$ cat config.mk
export PLATFORM = asap7
export DESIGN_NAME = pipe_hazard_ctrl_flat
export DESIGN_NICKNAME = d
export VERILOG_FILES = /design/src/rtl/pipe_hazard_ctrl_if.sv /design/src/rtl/pipe_hazard_ctrl.sv /design/src/flat_wrapper.sv
export SDC_FILE = /design/constraint.sdc
export NUM_CORES = 1
export LEC_CHECK = 0
export BUFFER_PORTS_ARGS = -buffer_cell BUFx2_ASAP7_75t_R
export CAP_MARGIN = 20
export CORE_MARGIN = 1.5
export CORE_UTILIZATION = 45
export CORNER = WC
export CTS_BUF_LIST = BUFx16f_ASAP7_75t_R
export CTS_CLUSTER_DIAMETER = 25
export CTS_CLUSTER_SIZE = 40
export DETAILED_ROUTE_END_ITERATION = 8
export GPL_ROUTABILITY_DRIVEN = 1
export PLACE_DENSITY = 0.7
export SYNTH_ARGS = -nofsm -noshare
export SYNTH_HDL_FRONTEND = slang
export SYNTH_SLANG_ARGS = --single-unit
$ cat constraint.sdc
# times in ps, capacitances in fF
create_clock -name clock -period 870 [get_ports clock]
set_clock_uncertainty 15 [all_clocks]
set_input_delay 174 -clock clock [delete_from_list [all_inputs] [get_ports clock]]
set_output_delay 174 -clock clock [all_outputs]
set_load 0.5 [all_outputs]
$ cat src/rtl/pipe_hazard_ctrl_if.sv
// Hazard controller bundle: ID/EX/MEM hazard inputs toward the controller,
// forwarding selects, pipeline enables and debug state back to the pipeline.
interface pipe_hazard_ctrl_if;
  localparam int unsigned REG_W = 5;

  logic [REG_W-1:0] drs;
  logic [REG_W-1:0] drt;
  logic             d_use_rs;
  logic             d_use_rt;
  logic [REG_W-1:0] ern;
  logic             ewreg;
  logic             em2reg;
  logic [REG_W-1:0] mrn;
  logic             mwreg;
  logic             mm2reg;
  logic [1:0]       pcsource;
  logic             io_req;
  logic             io_ready;

  logic [1:0]       fw_a;
  logic [1:0]       fw_b;
  logic             wpcir;
  logic             ifid_flush;
  logic             idex_bubble;
  logic             exmem_en;
  logic             memwb_en;
  logic             io_err;
  logic [1:0]       fsm_state;

  // Pipeline side
  modport master (
    output drs, drt, d_use_rs, d_use_rt, ern, ewreg, em2reg, mrn, mwreg, mm2reg,
           pcsource, io_req, io_ready,
    input  fw_a, fw_b, wpcir, ifid_flush, idex_bubble, exmem_en, memwb_en, io_err,
           fsm_state
  );

  // Hazard controller side
  modport slave (
    input  drs, drt, d_use_rs, d_use_rt, ern, ewreg, em2reg, mrn, mwreg, mm2reg,
           pcsource, io_req, io_ready,
    output fw_a, fw_b, wpcir, ifid_flush, idex_bubble, exmem_en, memwb_en, io_err,
           fsm_state
  );
endinterface

$ cat src/rtl/pipe_hazard_ctrl.sv
// Hazard/stall sequencer for the 5-stage CPU: forwarding, load-use stall, branch flush
// and IO freeze with timeout. Optional event counters via `define HAZ_STATS_EN.
module pipe_hazard_ctrl #(
  parameter int unsigned IO_TIMEOUT = 255,
  parameter int unsigned TO_W       = 16
) (
  input  logic                clock,
  input  logic                resetn,
  pipe_hazard_ctrl_if.slave   hz
`ifdef HAZ_STATS_EN
  ,
  output logic [31:0]         stall_cnt,
  output logic [31:0]         flush_cnt,
  output logic [31:0]         iowait_cnt
`endif
);

  localparam int unsigned CNT_W = 32;

  typedef enum logic [1:0] {
    ST_RUN     = 2'b00,
    ST_IO_WAIT = 2'b01,
    ST_IO_DONE = 2'b10
  } state_e;

  state_e          state_q;
  logic [TO_W-1:0] cnt_q;

  logic       ldstall;
  logic       frozen;
  logic       timeout;
  logic [1:0] fw_a;
  logic [1:0] fw_b;
  logic       wpcir;
  logic       ifid_flush;
  logic       idex_bubble;
  logic       pipe_en;

  // Forwarding: EX ALU result is youngest; EX loads fall through to the MEM check
  always_comb begin
    fw_a = 2'b00;
    if (hz.d_use_rs && (hz.drs != 5'd0)) begin
      if (hz.ewreg && (hz.ern == hz.drs) && !hz.em2reg) fw_a = 2'b01;
      else if (hz.mwreg && (hz.mrn == hz.drs))        fw_a = hz.mm2reg ? 2'b11 : 2'b10;
    end
    fw_b = 2'b00;
    if (hz.d_use_rt && (hz.drt != 5'd0)) begin
      if (hz.ewreg && (hz.ern == hz.drt) && !hz.em2reg) fw_b = 2'b01;
      else if (hz.mwreg && (hz.mrn == hz.drt))        fw_b = hz.mm2reg ? 2'b11 : 2'b10;
    end
  end

  assign ldstall = hz.ewreg && hz.em2reg && (hz.ern != 5'd0) &&
                   ((hz.d_use_rs && (hz.ern == hz.drs)) ||
                    (hz.d_use_rt && (hz.ern == hz.drt)));

  // IO_DONE deliberately ignores io_req: the access completes there
  assign frozen  = ((state_q == ST_RUN) && hz.io_req && !hz.io_ready) ||
                   (state_q == ST_IO_WAIT);
  assign timeout = (state_q == ST_IO_WAIT) && !hz.io_ready &&
                   (cnt_q == TO_W'(IO_TIMEOUT - 1));

  // Pipeline control; everything held off while reset is asserted
  always_comb begin
    wpcir       = 1'b0;
    ifid_flush  = 1'b0;
    idex_bubble = 1'b0;
    pipe_en     = 1'b0;
    if (resetn && !frozen) begin
      pipe_en = 1'b1;
      if (ldstall) begin
        idex_bubble = 1'b1;
      end else begin
        wpcir      = 1'b1;
        ifid_flush = (hz.pcsource != 2'b00);
      end
    end
  end

  always_ff @(posedge clock or negedge resetn) begin
    if (!resetn) begin
      state_q <= ST_RUN;
      cnt_q   <= '0;
    end else begin
      case (state_q)
        ST_RUN: begin
          cnt_q <= '0;
          if (hz.io_req && !hz.io_ready) state_q <= ST_IO_WAIT;
        end
        ST_IO_WAIT: begin
          if (cnt_q != TO_W'(IO_TIMEOUT)) cnt_q <= cnt_q + TO_W'(1);
          if (hz.io_ready || timeout) state_q <= ST_IO_DONE;
        end
        ST_IO_DONE: begin
          cnt_q   <= '0;
          state_q <= ST_RUN;
        end
        default: begin
          cnt_q   <= '0;
          state_q <= ST_RUN;
        end
      endcase
    end
  end

  assign hz.fw_a        = fw_a;
  assign hz.fw_b        = fw_b;
  assign hz.wpcir       = wpcir;
  assign hz.ifid_flush  = ifid_flush;
  assign hz.idex_bubble = idex_bubble;
  assign hz.exmem_en    = pipe_en;
  assign hz.memwb_en    = pipe_en;
  assign hz.io_err      = resetn && timeout;
  assign hz.fsm_state   = state_q;

`ifdef HAZ_STATS_EN
  logic [CNT_W-1:0] stall_cnt_q;
  logic [CNT_W-1:0] flush_cnt_q;
  logic [CNT_W-1:0] iowait_cnt_q;

  // Free-running event counters, wrap at 2^32
  always_ff @(posedge clock or negedge resetn) begin
    if (!resetn) begin
      stall_cnt_q  <= '0;
      flush_cnt_q  <= '0;
      iowait_cnt_q <= '0;
    end else begin
      if (idex_bubble) stall_cnt_q  <= stall_cnt_q  + CNT_W'(1);
      if (ifid_flush)  flush_cnt_q  <= flush_cnt_q  + CNT_W'(1);
      if (frozen)      iowait_cnt_q <= iowait_cnt_q + CNT_W'(1);
    end
  end

  assign stall_cnt  = stall_cnt_q;
  assign flush_cnt  = flush_cnt_q;
  assign iowait_cnt = iowait_cnt_q;
`endif

endmodule

$ cat src/flat_wrapper.sv
// flat-port wrapper written by rule: the top's interface ports become plain ports
module pipe_hazard_ctrl_flat 
#(
  parameter int unsigned IO_TIMEOUT = 255,
  parameter int unsigned TO_W       = 16
)
  (clock, resetn, hz_drs, hz_drt, hz_d_use_rs, hz_d_use_rt, hz_ern, hz_ewreg, hz_em2reg, hz_mrn, hz_mwreg, hz_mm2reg, hz_pcsource, hz_io_req, hz_io_ready, hz_fw_a, hz_fw_b, hz_wpcir, hz_ifid_flush, hz_idex_bubble, hz_exmem_en, hz_memwb_en, hz_io_err, hz_fsm_state);
  pipe_hazard_ctrl_if hz_i ();
  input  logic clock;
  input  logic resetn;
  input wire logic [$bits(hz_i.drs)-1:0] hz_drs;
  input wire logic [$bits(hz_i.drt)-1:0] hz_drt;
  input wire logic [$bits(hz_i.d_use_rs)-1:0] hz_d_use_rs;
  input wire logic [$bits(hz_i.d_use_rt)-1:0] hz_d_use_rt;
  input wire logic [$bits(hz_i.ern)-1:0] hz_ern;
  input wire logic [$bits(hz_i.ewreg)-1:0] hz_ewreg;
  input wire logic [$bits(hz_i.em2reg)-1:0] hz_em2reg;
  input wire logic [$bits(hz_i.mrn)-1:0] hz_mrn;
  input wire logic [$bits(hz_i.mwreg)-1:0] hz_mwreg;
  input wire logic [$bits(hz_i.mm2reg)-1:0] hz_mm2reg;
  input wire logic [$bits(hz_i.pcsource)-1:0] hz_pcsource;
  input wire logic [$bits(hz_i.io_req)-1:0] hz_io_req;
  input wire logic [$bits(hz_i.io_ready)-1:0] hz_io_ready;
  output wire logic [$bits(hz_i.fw_a)-1:0] hz_fw_a;
  output wire logic [$bits(hz_i.fw_b)-1:0] hz_fw_b;
  output wire logic [$bits(hz_i.wpcir)-1:0] hz_wpcir;
  output wire logic [$bits(hz_i.ifid_flush)-1:0] hz_ifid_flush;
  output wire logic [$bits(hz_i.idex_bubble)-1:0] hz_idex_bubble;
  output wire logic [$bits(hz_i.exmem_en)-1:0] hz_exmem_en;
  output wire logic [$bits(hz_i.memwb_en)-1:0] hz_memwb_en;
  output wire logic [$bits(hz_i.io_err)-1:0] hz_io_err;
  output wire logic [$bits(hz_i.fsm_state)-1:0] hz_fsm_state;
  assign hz_i.drs = hz_drs;
  assign hz_i.drt = hz_drt;
  assign hz_i.d_use_rs = hz_d_use_rs;
  assign hz_i.d_use_rt = hz_d_use_rt;
  assign hz_i.ern = hz_ern;
  assign hz_i.ewreg = hz_ewreg;
  assign hz_i.em2reg = hz_em2reg;
  assign hz_i.mrn = hz_mrn;
  assign hz_i.mwreg = hz_mwreg;
  assign hz_i.mm2reg = hz_mm2reg;
  assign hz_i.pcsource = hz_pcsource;
  assign hz_i.io_req = hz_io_req;
  assign hz_i.io_ready = hz_io_ready;
  assign hz_fw_a = hz_i.fw_a;
  assign hz_fw_b = hz_i.fw_b;
  assign hz_wpcir = hz_i.wpcir;
  assign hz_ifid_flush = hz_i.ifid_flush;
  assign hz_idex_bubble = hz_i.idex_bubble;
  assign hz_exmem_en = hz_i.exmem_en;
  assign hz_memwb_en = hz_i.memwb_en;
  assign hz_io_err = hz_i.io_err;
  assign hz_fsm_state = hz_i.fsm_state;
  pipe_hazard_ctrl #(.IO_TIMEOUT(IO_TIMEOUT), .TO_W(TO_W)) u_core (.clock(clock), .resetn(resetn), .hz(hz_i));
endmodule
---- Word-level counts from Yosys, hierarchy flattened ----
Index checks and enable logic that the tools add are counted.
storage, ports and cells
  bits in registers ....................... 18
  word-level logic and storage cells ...... 64
operators by class
  $add $sub $neg .......................... 1
  eq/ne operators ......................... 10
  muxes and demuxes ....................... 19
  reductions and logical operators ........ 32
operators by type and width
  cell                                                                      count
  16-bit two-way mux                                                        2
  5-bit equality test                                                       4
  1-bit logical AND                                                         20
  16-bit by 1-bit adder with 16-bit output, second input constant           1
  16-bit by 8-bit equality test with 1-bit output, second input constant    1
  2-bit two-way mux                                                         8
  16-bit by 8-bit inequality test with 1-bit output, second input constant  1
  5-bit nonzero test                                                        3
  1-bit two-way mux                                                         8
  2-bit inequality test, second input constant                              3
  2-bit one-hot mux with 2 select lines                                     1
  1-bit logical NOT                                                         3
  1-bit logical OR                                                          3
  2-bit by 1-bit equality test with 1-bit output, second input constant     1
  2-bit logical NOT                                                         1
  2-bit AND reduction                                                       1
  2-bit nonzero test                                                        1

---- Logic depth before layout (Yosys ltp) ----
Gate-level depths: netlist (run 1).
  word-level depth ........................ 7
  depth in mapped cells ................... 6
  mapped depth without buffers ............ 4

---- Least setup slack after synthesis (run 1) ----
Ideal clock, no wire load.
  path type ............................... input to output
  start point ............................. input port hz_io_req
  end point ............................... output port hz_ifid_flush
  arrival time ............................ 373.7 ps
  required time ........................... 681.0 ps
  path slack .............................. 307.3 ps
  cell stages on the path ................. 6
  cell sequence ........................... INVx1 -> OA21x2 -> OA21x2 -> BUFx2 -> OA211x2 -> BUFx2
on the way
  cells in the longest elaborated chain, start to end .. 6
ends and longest elaborated chain
  element                         line                    text
  start, declared                 flat_wrapper.sv:22      input wire logic [$bits(hz_i.io_req)-1:0] hz_io_req;
  1-bit logical AND (2 in a row)  pipe_hazard_ctrl.sv:58  assign frozen = ((state_q == ST_RUN) && hz.io_req && !hz.io_ready) ||
  1-bit logical OR                pipe_hazard_ctrl.sv:58
  1-bit logical NOT               pipe_hazard_ctrl.sv:69  if (resetn && !frozen) begin
  1-bit logical AND               pipe_hazard_ctrl.sv:69
  1-bit two-way mux               pipe_hazard_ctrl.sv:69
  end, declared                   flat_wrapper.sv:27      output wire logic [$bits(hz_i.ifid_flush)-1:0] hz_ifid_flush;
No other way between the ends.

---- Final worst setup path (run 1) ----
  start point ............................. register u_core.cnt_q[5]
  end point ............................... output port hz_io_err
on the way
  cells in the longest elaborated chain, start to end .. 3
ends and longest elaborated chain
  element                                          line                     text
  start, declared                                  pipe_hazard_ctrl.sv:27   logic [TO_W-1:0] cnt_q;
  start signal, assigned                           pipe_hazard_ctrl.sv:91   if (cnt_q != TO_W'(IO_TIMEOUT)) cnt_q <= cnt_q + TO_W'(1);
  16-bit by 8-bit equality test with 1-bit output  pipe_hazard_ctrl.sv:61   (cnt_q == TO_W'(IO_TIMEOUT - 1));
  1-bit logical AND                                pipe_hazard_ctrl.sv:60   assign timeout = (state_q == ST_IO_WAIT) && !hz.io_ready &&
  1-bit logical AND                                pipe_hazard_ctrl.sv:113  assign hz.io_err = resetn && timeout;
  end, declared                                    flat_wrapper.sv:31       output wire logic [$bits(hz_i.io_err)-1:0] hz_io_err;
No other way between the ends.

==> results of run 1 <==
power by group:
group	leakage [nW]	switching (W)	internal [W]
registers	33.4	0.00000185	0.0000126
logic	237	0.00000610	0.00000761
clock network	21.2	0.00000713	0.0000186
how the worst min path moves through the flow:
stage / start / endpoint / slack (ps)
final: u_core.cnt_q[7]$_DFFE_PN0P_ / u_core.cnt_q[7]$_DFFE_PN0P_ / 88
after global routing: u_core.cnt_q[7]$_DFFE_PN0P_ / u_core.cnt_q[7]$_DFFE_PN0P_ / 93
after detailed placement: u_core.cnt_q[7]$_DFFE_PN0P_ / u_core.cnt_q[7]$_DFFE_PN0P_ / 87
after floorplan: u_core.cnt_q[7]$_DFFE_PN0P_ / u_core.cnt_q[7]$_DFFE_PN0P_ / 79
after CTS: u_core.cnt_q[7]$_DFFE_PN0P_ / u_core.cnt_q[7]$_DFFE_PN0P_ / 87
after global placement: u_core.cnt_q[7]$_DFFE_PN0P_ / u_core.cnt_q[7]$_DFFE_PN0P_ / 85
worst max-delay path: stages (launching register included):
cell and delay [ps]:
DFFASRHQNx1_ASAP7_75t_R 114, OR4x1_ASAP7_75t_R 105, NOR2x1_ASAP7_75t_R 32, AND4x2_ASAP7_75t_R 57
AND4x1_ASAP7_75t_R 48, BUFx2_ASAP7_75t_R 29
state kept, by name, indices dropped and copies added, names as in the netlist:
register and flops:
u_core.cnt_q 16, u_core.hz.fsm_state 2
metrics by stage:
stage          utilization  hold slack, ps  power (W)  std cells  setup slack [ps]
5_1_grt              0.581            93.2  0.0000558        263               230
3_3_place_gp         0.561            84.9  0.0000282        260               245
6_report             0.581            88.0  0.0000542        263               243
3_5_place_dp         0.561            87.2  0.0000285        260               243
2_1_floorplan            -            79.0  0.0000255        178               307
4_1_cts              0.581            87.4  0.0000543        263               244
per-layer routing:
metal / vias up / track usage / part of all wire
M1: 664 / - / -
M2: 938 / 0.123 / 0.38
M3: 103 / 0.115 / 0.47
M4: 35 / 0.0155 / 0.066
M5: 0 / 0.0270 / 0.081
M6: 0 / 0 / 0
M7: - / 0 / 0
layout make-up:
type	instances	area, µm²
Tap cell	50	1.46
Multi-Input combinational cell	117	13.6
Inverter	14	0.612
Tie cell	18	0.787
Sequential cell	18	6.82
Fill cell	259	19.7
Clock buffer	3	0.962
Timing Repair Buffer	43	3.13
logic make-up after synthesis:
| family | Yosys count | synth area share |
|---|---|---|
| compound gates | 32 | 0.166 |
| xor+xnor | 22 | 0.160 |
| buf+inv | 25 | 0.0722 |
| flops | 18 | 0.310 |
| other cells | 1 | 0.00199 |
| simple gates | 63 | 0.289 |
placed cells by master (no fill, tap or decap), types with 2 or more instances in the layout:
| cell | count |
|---|---|
| BUFx2_ASAP7_75t_R | 43 |
| XNOR2x2_ASAP7_75t_R | 21 |
| DFFASRHQNx1_ASAP7_75t_R | 18 |
| TIEHIx1_ASAP7_75t_R | 18 |
| INVx1_ASAP7_75t_R | 14 |
| OA21x2_ASAP7_75t_R | 10 |
| AND4x1_ASAP7_75t_R | 10 |
| NAND2x1_ASAP7_75t_R | 9 |
| AND3x1_ASAP7_75t_R | 8 |
| OR3x1_ASAP7_75t_R | 6 |
| OA211x2_ASAP7_75t_R | 6 |
| OR4x1_ASAP7_75t_R | 4 |
| AND2x2_ASAP7_75t_R | 4 |
| AND5x1_ASAP7_75t_R | 4 |
| AO21x1_ASAP7_75t_R | 4 |
| OAI21x1_ASAP7_75t_R | 4 |
| OR2x2_ASAP7_75t_R | 3 |
| BUFx16f_ASAP7_75t_R | 3 |
| NOR2x1_ASAP7_75t_R | 2 |
| OR5x1_ASAP7_75t_R | 2 |
| OR5x2_ASAP7_75t_R | 2 |
| AND3x2_ASAP7_75t_R | 2 |
| NOR3x1_ASAP7_75t_R | 2 |
| AOI21x1_ASAP7_75t_R | 2 |
==> reports/qor.log, run 1 <==
INFO  detailed_routing avgRoutedWirePerCell=1.79µm
INFO  clocking       clock_sinks=18
INFO  die            die_h=9.99µm
INFO  timing         fmax=1.59GHz
INFO  clocking       htreeDepth=1
INFO  clocking       worst_setup_hold_path_clk_slew=13ps
INFO  yosys          synthTopCellsByArea=DFFASRHQNx1_ASAP7_75t_R (31%), XNOR2x2_ASAP7_75t_R (15%), AND4x1_ASAP7_75t_R (4.6%)
INFO  timing         period_utilization=0.721
INFO  final_layout   final_layout_size_suffix_gt1_frac=0.469
INFO  die            initial_utilization=0.468
INFO  timing         timing.final.setup_violations=0
INFO  yosys          synthMostInstantiatedCell=XNOR2x2_ASAP7_75t_R
INFO  timing         relSlewSlack=0.585
INFO  timing         maxSlewViolCount=0
INFO  placed_design  post-dp-hpwl=391µm
INFO  global_routing largest_net_degree_at_the_start_of_global_routing=21
INFO  worst_setup_path setup.worst_path.start=u_core.cnt_q[5]$_DFFE_PN0P_
INFO  worst_setup_path rr_worst_depth=4
INFO  detailed_routing routed_wirelength=470µm
INFO  detailed_routing drt_drc_violations_left=0
INFO  yosys          post_synthesis_mean_instance_area=0.137µm²
INFO  timing         worst_pin_slew=133ps
INFO  hold_path      worstHoldPathCells=1
INFO  clocking       cts_post_setup_buffers_inserted=0
INFO  yosys          syn-instance-count=161
INFO  die            io-pin-count=44
INFO  die            design.core.area=47.0µm²
INFO  die            area_of_the_die=99.9µm²
INFO  worst_setup_path critical_path.endpoint_type=output port
INFO  timing         layout_min_cycle_time=627ps
INFO  worst_setup_path critical_path.endpoint=hz_io_err
INFO  yosys          async_flop_share=1.00
INFO  worst_setup_path cp_data_arrival_time=438ps
INFO  worst_setup_path setup_slack_of_the_worst_register_to_register_path=387ps
INFO  global_routing grt_util_all_layers=0.0578
INFO  clocking       tritoncts=done
INFO  placed_design  port-buffer-count=43
INFO  clocking       clock_tree.root_cell=BUFx16f_ASAP7_75t_R
INFO  global_routing first_pass_grt_wire_length=744µm
INFO  detailed_routing via_count=1740
INFO  yosys          netlist-cell-type-count=37
INFO  worst_setup_path worst_r2r_src=u_core.cnt_q[0]$_DFFE_PN0P_
INFO  pwr            power_density=1980nW/µm²
INFO  yosys          synth.largest_area_cell=DFFASRHQNx1_ASAP7_75t_R
INFO  timing         report.final.hold_viol_count=0
INFO  worst_setup_path timing.setup.critical_path_class=flip-flop to output port
INFO  detailed_routing m4_wire_len=31µm
INFO  final_layout   areaGrowthSynthToFinish=24.2%
INFO  run_status     status=finished, final reports clean
INFO  die            placement_rows=25
INFO  final_layout   design_area=27.3µm²
INFO  worst_setup_path regToRegEndpoint=u_core.cnt_q[11]$_DFFE_PN0P_
INFO  worst_setup_path path_max_fanout=9
INFO  final_layout   num_antenna_cells=0
INFO  timing         grt_setup_unrepaired=no
INFO  clocking       post_cts_resize_count=0
INFO  pwr            leakagePower=292nW
INFO  job            cap_viol_max_count=0
INFO  timing         final.setup.tns=0ps
INFO  yosys          synth.cell_area=22.0µm²
INFO  clocking       clock_path_buffers=2
INFO  detailed_routing wl_m2=180µm
INFO  worst_setup_path nature_of_the_critical_path_startpoint=flip-flop
INFO  placed_design  routabilityCongestion=0.567
INFO  detailed_routing first_pass_iters=2
INFO  detailed_routing dr.first_iter.drc_count=53
INFO  yosys          synth_sequential_area_ratio=0.310
INFO  detailed_routing m3_length=219µm
INFO  yosys          postSynthRegisterBits=18
INFO  clocking       worst_skew_pair.late_latency=50ps
INFO  clocking       ctsHoldBuffers=0
INFO  yosys          ys_warn_count=1
INFO  detailed_routing vias_per_cell=6.62
INFO  clocking       cts_inserted_buffers=3
INFO  die            fp.dieW=9.99µm
INFO  placed_design  postPlaceCellArea=26.4µm²
INFO  hold_path      hold_path_class=flip-flop to flip-flop
INFO  yosys          yosys_most_used_dff=DFFASRHQNx1_ASAP7_75t_R
INFO  global_routing grt.overflow.total=0
INFO  yosys          synthDominantCellAreaShare=0.310
INFO  detailed_routing drt.antenna.violating_nets=0
INFO  final_layout   nNetsFinal=247
INFO  pwr            ir_drop=733µV
INFO  yosys          synth_common_cells=XNOR2x2_ASAP7_75t_R (21), DFFASRHQNx1_ASAP7_75t_R (18), INVx1_ASAP7_75t_R (14), AND4x1_ASAP7_75t_R (10), OA21x2_ASAP7_75t_R (10)
INFO  global_routing grt_pass1_vias=1621
INFO  worst_setup_path crit_required=681ps
No activity file was read; power rests on OpenSTA's default activity.
==> inputs of run 2 (changes only) <==
PLACE_DENSITY = 0.73   (was 0.7)
clock period = 535 ps   (was 870 ps; I/O delays follow)
==> reports/qor.log, run 2 (synthesis results as in run 1) <==
INFO  run_status     status=finished, final reports clean [unchanged]
INFO  detailed_routing via_count=1726 [was 1740]
INFO  worst_setup_path timing.setup.critical_path_class=flip-flop to output port [unchanged]
INFO  clocking       clock_sinks=18 [unchanged]
INFO  detailed_routing avgRoutedWirePerCell=1.70µm [was 1.79 µm]
INFO  timing         grt_setup_unrepaired=no [unchanged]
INFO  pwr            pwr-share-comb=0.276 [was 0.257]
INFO  timing         final.setup.tns=0ps [unchanged]
INFO  clocking       htreeDepth=1 [unchanged]
INFO  detailed_routing routed_wirelength=455µm [was 470 µm]
INFO  worst_setup_path standard_cell_with_the_maximum_stage_delay_on_the_critical_path=DFFASRHQNx1_ASAP7_75t_R [unchanged]
INFO  worst_setup_path critical_path.endpoint_type=output port [unchanged]
INFO  worst_setup_path worst_path_cell_trace=OR4x1 -> NOR2x1 -> AND4x2 -> AND4x1 -> BUFx2 [unchanged]
INFO  die            initial_utilization=0.468 [unchanged]
INFO  global_routing grt_pass1_vias=1676 [was 1621]
INFO  die            placement_rows=25 [unchanged]
INFO  final_layout   fillCellCount=257 [was 259]
INFO  worst_setup_path path_max_fanout=5 [was 9]
INFO  pwr            internal_power=0.0000642W [was 0.0000388 W]
INFO  hold_path      hold_path_end=u_core.hz.fsm_state[0]$_DFFE_PN0P_ [was u_core.cnt_q[7]$_DFFE_PN0P_]
INFO  die            die_h=9.99µm [unchanged]
INFO  hold_path      hp-start=hz_io_ready [was u_core.cnt_q[7]$_DFFE_PN0P_]
INFO  detailed_routing dr.first_iter.drc_count=26 [was 53]
INFO  timing         maxSlewViolCount=0 [unchanged]
INFO  detailed_routing vias_per_cell=6.44 [was 6.62]
INFO  worst_setup_path worst_r2r_src=u_core.cnt_q[5]$_DFFE_PN0P_ [was u_core.cnt_q[0]$_DFFE_PN0P_]
INFO  placed_design  post-dp-hpwl=382µm [was 391 µm]
INFO  clocking       clock_path_buffers=2 [unchanged]
INFO  worst_setup_path crit_required=413ps [was 681 ps]
INFO  hold_path      worstHoldPathCells=3 [was 1]
INFO  worst_setup_path cp_slowest_stage_delay=114ps [about the same]
INFO  final_layout   max_flop_register=u_core.cnt_q [unchanged]
INFO  pwr            power_density=3250nW/µm² [was 1980 nW/µm²]
INFO  worst_setup_path cp_data_arrival_time=393ps [was 438 ps]
INFO  timing         relSlewSlack=0.621 [was 0.585]
INFO  pwr            ir_drop=1180µV [was 733 µV]
INFO  detailed_routing first_pass_iters=3 [was 2]
INFO  clocking       post_cts_resize_count=0 [unchanged]
INFO  timing         report.final.hold_viol_count=0 [unchanged]
INFO  final_layout   flip_flop_count_of_the_largest_register_after_layout=16 [unchanged]
INFO  timing         worst_pin_slew=121ps [was 133 ps]
INFO  clocking       worst_skew_pair.late_latency=50ps [about the same]
INFO  detailed_routing drt.antenna.violating_nets=0 [unchanged]
INFO  clocking       clock_tree.root_cell=BUFx16f_ASAP7_75t_R [unchanged]
INFO  pwr            switchingPower=0.0000255W [was 0.0000151 W]
INFO  final_layout   post-route-util=0.589 [was 0.581]
INFO  global_routing grt.overflow.total=0 [unchanged]
INFO  worst_setup_path regToRegEndpoint=u_core.cnt_q[11]$_DFFE_PN0P_ [unchanged]
INFO  clocking       cts_inserted_buffers=3 [unchanged]
INFO  global_routing first_pass_grt_wire_length=743µm [was 744 µm]
INFO  final_layout   areaGrowthSynthToFinish=25.8% [was 24.2%]
INFO  pwr            pwr-share-seq=0.244 [was 0.267]
INFO  die            area_of_the_die=99.9µm² [unchanged]
INFO  global_routing largest_net_degree_at_the_start_of_global_routing=19 [was 21]
INFO  pwr            clockPowerShare=0.480 [was 0.475]
INFO  hold_path      hold_path_class=primary input to flip-flop [was flip-flop to flip-flop]
INFO  pwr            power.switching_fraction=0.284 [was 0.278]
INFO  die            design.core.area=47.0µm² [unchanged]
INFO  timing         timing.final.setup_violations=0 [unchanged]
INFO  global_routing grt_util_all_layers=0.0570 [was 0.0578]
INFO  timing         period_utilization=0.964
INFO  final_layout   final_cell_mix=BUFx2_ASAP7_75t_R (47), XNOR2x2_ASAP7_75t_R (21), DFFASRHQNx1_ASAP7_75t_R (18), TIEHIx1_ASAP7_75t_R (18), INVx1_ASAP7_75t_R (14) [was BUFx2_ASAP7_75t_R (43), XNOR2x2_ASAP7_75t_R (21), DFFASRHQNx1_ASAP7_75t_R (18), TIEHIx1_ASAP7_75t_R (18), INVx1_ASAP7_75t_R (14)]
INFO  final_layout   final_layout_size_suffix_gt1_frac=0.482 [was 0.469]
INFO  placed_design  port-buffer-count=43 [unchanged]
INFO  final_layout   nNetsFinal=251 [was 247]
INFO  die            io-pin-count=44 [unchanged]
INFO  clocking       worst_setup_hold_path_clk_slew=14ps [was 13 ps]
INFO  clocking       tritoncts=done [unchanged]
INFO  timing         layout_min_cycle_time=515ps
INFO  clocking       cts_post_setup_buffers_inserted=0 [unchanged]
INFO  worst_setup_path rr_worst_depth=5 [was 4]
INFO  timing         fmax=1.94GHz
INFO  final_layout   num_antenna_cells=0 [unchanged]
INFO  die            fp.dieW=9.99µm [unchanged]
INFO  clocking       ctsHoldBuffers=0 [unchanged]
INFO  pwr            leakagePower=298nW [was 292 nW]
INFO  job            cap_viol_max_count=0 [unchanged]
INFO  worst_setup_path setup_slack_of_the_worst_register_to_register_path=65ps [was 387 ps]
INFO  placed_design  routabilityCongestion=0.531 [was 0.567]
INFO  worst_setup_path nature_of_the_critical_path_startpoint=flip-flop [unchanged]
INFO  detailed_routing drt_drc_violations_left=0 [unchanged]
INFO  final_layout   commonest_non_fill_non_tap_cell_in_the_layout=BUFx2_ASAP7_75t_R [unchanged]
-- run 2: cell count changes in the layout (fill, tap and decap cells not counted) --
cell and change:
INVx2_ASAP7_75t_R +1, BUFx2_ASAP7_75t_R +4
-- run 2: area by class of cell --
class / count / area, µm² / area share
well taps: 50 / 1.46 / 0.0527
tie cells: 18 / 0.787 / 0.0284
repair buffers: 47 / 3.43 / 0.124
flip-flops and latches: 18 / 6.82 / 0.246
clock buffers: 3 / 0.962 / 0.0348
inverters: 14 / 0.612 / 0.0221
clock inverters: 1 / 0.0583 / 0.00211
multi-input cells: 117 / 13.6 / 0.490
-- run 2: critical path, delay by kind of cell (launching register included) --
kind | cells | cell delay [ps]
buffers and inverters | 1 | 28
DFF | 1 | 114
and+or+nand+nor | 4 | 201
-- run 2: worst max path at each step --
stage / startpoint / endpoint / cells after the start
after floorplan: u_core.cnt_q[5]$_DFFE_PN0P_ / hz_io_err / 5
after global placement: hz_drs[4] / hz_idex_bubble / 6
after detailed placement: hz_drs[4] / hz_idex_bubble / 6
after CTS: u_core.cnt_q[5]$_DFFE_PN0P_ / hz_io_err / 5
after global routing: u_core.cnt_q[5]$_DFFE_PN0P_ / hz_io_err / 5
final: u_core.cnt_q[5]$_DFFE_PN0P_ / hz_io_err / 5
-- run 2: metal layers --
layer	vias up	wire length (µm)	track usage
M1	673	-	-
M2	932	181	0.128
M3	89	197	0.102
M4	32	32	0.0208
M5	0	43	0.0283
M6	0	0	0
M7	-	0	0
-- run 2: metrics by stage --
step / setup slack [ps] / instance area (µm²) / hold WS (ps) / std cells / total power (W)
after floorplan: 83.8 / 22.8 / 63.8 / 178 / 0.0000413
after detailed placement: 43.1 / 26.7 / 87.7 / 264 / 0.0000471
after global routing: 6.65 / 27.7 / 79.9 / 268 / 0.0000935
final: 19.5 / 27.7 / 80.5 / 268 / 0.0000900
after CTS: 19.1 / 27.7 / 79.6 / 268 / 0.0000905
after global placement: 43.9 / 26.7 / 86.6 / 264 / 0.0000470
-- run 2: power by group through the flow --
stage	logic (W)	registers [W]	clock network [W]
final	0.0000249	0.0000219	0.0000432
after global routing	0.0000263	0.0000220	0.0000452
after CTS	0.0000249	0.0000219	0.0000437
after detailed placement	0.0000249	0.0000222	0
after global placement	0.0000248	0.0000222	0
after floorplan	0.0000193	0.0000220	0
==> inputs of run 3 (changes only) <==
BUFFER_PORTS_ARGS = not set   (was -buffer_cell BUFx2_ASAP7_75t_R)
DONT_BUFFER_PORTS = 1   (was not set)
PLACE_DENSITY = not set   (was 0.73)
==> reports/qor.log, run 3 (synthesis results as in run 1) <==
INFO  pwr            clockPowerShare=0.514 [was 0.480]
INFO  final_layout   nNetsFinal=207 [was 251]
INFO  global_routing grt_most_used_layer=M2 [unchanged]
INFO  placed_design  port-buffer-count=0 [was 43]
INFO  global_routing global_route.usage.m4=0.0249 [was 0.0208]
INFO  die            design.core.area=47.0µm² [unchanged]
INFO  pwr            leakagePower=246nW [was 298 nW]
INFO  timing         maxSlewViolCount=0 [unchanged]
INFO  worst_setup_path rr_worst_depth=5 [unchanged]
INFO  clocking       ctsHoldBuffers=0 [unchanged]
INFO  final_layout   flip_flop_count_of_the_largest_register_after_layout=16 [unchanged]
INFO  worst_setup_path timing.setup.critical_path_class=flip-flop to output port [unchanged]
INFO  global_routing largest_net_degree_at_the_start_of_global_routing=21 [was 19]
INFO  global_routing groute.layer.m3.usage=0.0983 [was 0.102]
INFO  placed_design  place_inst=220 [was 264]
INFO  pwr            pwr-share-comb=0.224 [was 0.276]
INFO  job            cap_viol_max_count=0 [unchanged]
INFO  timing         grt_setup_unrepaired=no [unchanged]
INFO  clocking       htreeDepth=1 [unchanged]
INFO  final_layout   areaGrowthSynthToFinish=11.2% [was 25.8%]
INFO  timing         layout_min_cycle_time=508ps [was 515 ps]
INFO  placed_design  pre_cts_ws=80.2ps [was 43.1 ps]
INFO  clocking       cts_inserted_buffers=3 [unchanged]
INFO  worst_setup_path path_max_fanout=6 [was 5]
INFO  clocking       clock_sinks=18 [unchanged]
INFO  die            placement_rows=25 [unchanged]
INFO  pwr            internal_power=0.0000612W [was 0.0000642 W]
INFO  clocking       clock_tree.root_cell=BUFx16f_ASAP7_75t_R [unchanged]
INFO  die            io-pin-count=44 [unchanged]
INFO  detailed_routing via_count=1554 [was 1726]
INFO  hold_path      hold_path_class=primary input to async pin [was primary input to flip-flop]
INFO  die            die_h=9.99µm [unchanged]
INFO  worst_setup_path cp_data_arrival_time=386ps [was 393 ps]
INFO  timing         timing.final.setup_violations=0 [unchanged]
INFO  clocking       worst_setup_hold_path_clk_slew=14ps [about the same]
INFO  detailed_routing avgRoutedWirePerCell=2.01µm [was 1.70 µm]
INFO  detailed_routing wl_m2=180µm [was 181 µm]
INFO  clocking       cts_post_setup_buffers_inserted=0 [unchanged]
INFO  timing         report.final.hold_viol_count=0 [unchanged]
INFO  placed_design  post-dp-hpwl=373µm [was 382 µm]
INFO  timing         relSlewSlack=0.734 [was 0.621]
INFO  detailed_routing first_pass_iters=2 [was 3]
INFO  timing         period_utilization=0.949 [was 0.964]
INFO  run_status     status=finished, final reports clean [unchanged]
INFO  clocking       clock_path_buffers=2 [unchanged]
INFO  clocking       worst_skew_pair.late_latency=50ps [about the same]
INFO  final_layout   num_antenna_cells=0 [unchanged]
INFO  die            fp.dieW=9.99µm [unchanged]
INFO  timing         fin_worst_hold_slack=10.1ps [was 80.5 ps]
INFO  timing         fmax=1.97GHz [was 1.94 GHz]
INFO  detailed_routing drt_drc_violations_left=0 [unchanged]
INFO  worst_setup_path critical_path.endpoint_type=output port [unchanged]
INFO  clocking       post_cts_resize_count=0 [unchanged]
INFO  detailed_routing vias_per_cell=6.94 [was 6.44]
INFO  global_routing grt.overflow.total=0 [unchanged]
INFO  pwr            power_density=3410nW/µm² [was 3250 nW/µm²]
INFO  detailed_routing dr.first_iter.drc_count=32 [was 26]
INFO  pwr            power.switching_fraction=0.264 [was 0.284]
INFO  global_routing grt_pass1_vias=1459 [was 1676]
INFO  worst_setup_path setup_slack_of_the_worst_register_to_register_path=96ps [was 65 ps]
INFO  timing         worst_pin_slew=85.2ps [was 121 ps]
INFO  pwr            ir_drop=1860µV [was 1180 µV]
INFO  timing         final.setup.tns=0ps [unchanged]
INFO  timing         worst_slack=27.2ps [was 19.5 ps]
INFO  final_layout   commonest_non_fill_non_tap_cell_in_the_layout=XNOR2x2_ASAP7_75t_R [was BUFx2_ASAP7_75t_R]
INFO  die            initial_utilization=0.468 [unchanged]
INFO  die            area_of_the_die=99.9µm² [unchanged]
INFO  final_layout   final_layout_size_suffix_gt1_frac=0.351 [was 0.482]
INFO  detailed_routing drt.antenna.violating_nets=0 [unchanged]
INFO  placed_design  routabilityCongestion=0.527 [was 0.531]
INFO  pwr            pwr-share-seq=0.262 [was 0.244]
INFO  final_layout   fin_cells=224 [was 268]
INFO  worst_setup_path crit_required=413ps [about the same]
INFO  final_layout   final_cell_mix=XNOR2x2_ASAP7_75t_R (21), DFFASRHQNx1_ASAP7_75t_R (18), TIEHIx1_ASAP7_75t_R (18) [was BUFx2_ASAP7_75t_R (47), XNOR2x2_ASAP7_75t_R (21), DFFASRHQNx1_ASAP7_75t_R (18), TIEHIx1_ASAP7_75t_R (18), INVx1_ASAP7_75t_R (14)]
INFO  global_routing globalRoutem2Util=0.117 [was 0.128]
INFO  detailed_routing routed_wirelength=451µm [was 455 µm]
INFO  pwr            switchingPower=0.0000220W [was 0.0000255 W]
INFO  global_routing grt_util_all_layers=0.0540 [was 0.0570]
INFO  clocking       tritoncts=done [unchanged]
INFO  detailed_routing m3_length=199µm [was 197 µm]
INFO  detailed_routing m4_wire_len=34µm [was 32 µm]
INFO  worst_setup_path nature_of_the_critical_path_startpoint=flip-flop [unchanged]
INFO  final_layout   max_flop_register=u_core.cnt_q [unchanged]
INFO  global_routing first_pass_grt_wire_length=703µm [was 743 µm]
[run 3: cell types whose count changed in the layout (fill, tap and decap cells not counted)]
cell               change
BUFx2_ASAP7_75t_R     -44
[run 3: final timing paths]
path	end	from
min	u_core.hz.fsm_state[1]$_DFFE_PN0P_	resetn
max in group asynchronous	u_core.cnt_q[7]$_DFFE_PN0P_	resetn
max reg2reg	u_core.cnt_q[10]$_DFFE_PN0P_	u_core.cnt_q[1]$_DFFE_PN0P_
max	hz_io_err	u_core.cnt_q[5]$_DFFE_PN0P_
min in group clock	u_core.hz.fsm_state[0]$_DFFE_PN0P_	hz_io_ready
min reg2reg	u_core.cnt_q[7]$_DFFE_PN0P_	u_core.cnt_q[7]$_DFFE_PN0P_
[run 3: layer usage]
layer | up-vias | share of wire
M2 | 846 | 0.40
M1 | 585 | -
M5 | 0 | 0.082
M6 | 0 | 0
M4 | 30 | 0.075
M3 | 93 | 0.44
M7 | - | 0
[run 3: cell type report]
cell class	count	area (µm²)
Fill cell	259	22.5
Multi-Input combinational cell	117	13.6
Sequential cell	18	6.82
Tap cell	50	1.46
Clock buffer	3	0.962
Tie cell	18	0.787
Inverter	14	0.612
Timing Repair Buffer	3	0.219
Clock inverter	1	0.0583
[run 3: worst max-delay path, cell delays in order (launching register included)]
cell and delay [ps]:
DFFASRHQNx1_ASAP7_75t_R 113, OR4x1_ASAP7_75t_R 90, NOR2x1_ASAP7_75t_R 29, AND4x2_ASAP7_75t_R 56, AND4x1_ASAP7_75t_R 48
[run 3: per-stage QoR]
| step | util | total power, W | cell area (µm²) |
|---|---|---|---|
| after floorplan | - | 0.0000413 | 22.8 |
| after global placement | 0.499 | 0.0000405 | 23.5 |
| after detailed placement | 0.499 | 0.0000407 | 23.5 |
| after CTS | 0.521 | 0.0000840 | 24.5 |
| after global routing | 0.521 | 0.0000858 | 24.5 |
| final | 0.521 | 0.0000834 | 24.5 |
[run 3: power groups by stage]
stage / Sequential [W] / Clock [W] / Combinational (W)
after detailed placement: 0.0000222 / 0 / 0.0000185
after floorplan: 0.0000220 / 0 / 0.0000193
final: 0.0000219 / 0.0000429 / 0.0000186
after global routing: 0.0000220 / 0.0000444 / 0.0000194
after CTS: 0.0000219 / 0.0000436 / 0.0000186
after global placement: 0.0000222 / 0 / 0.0000183
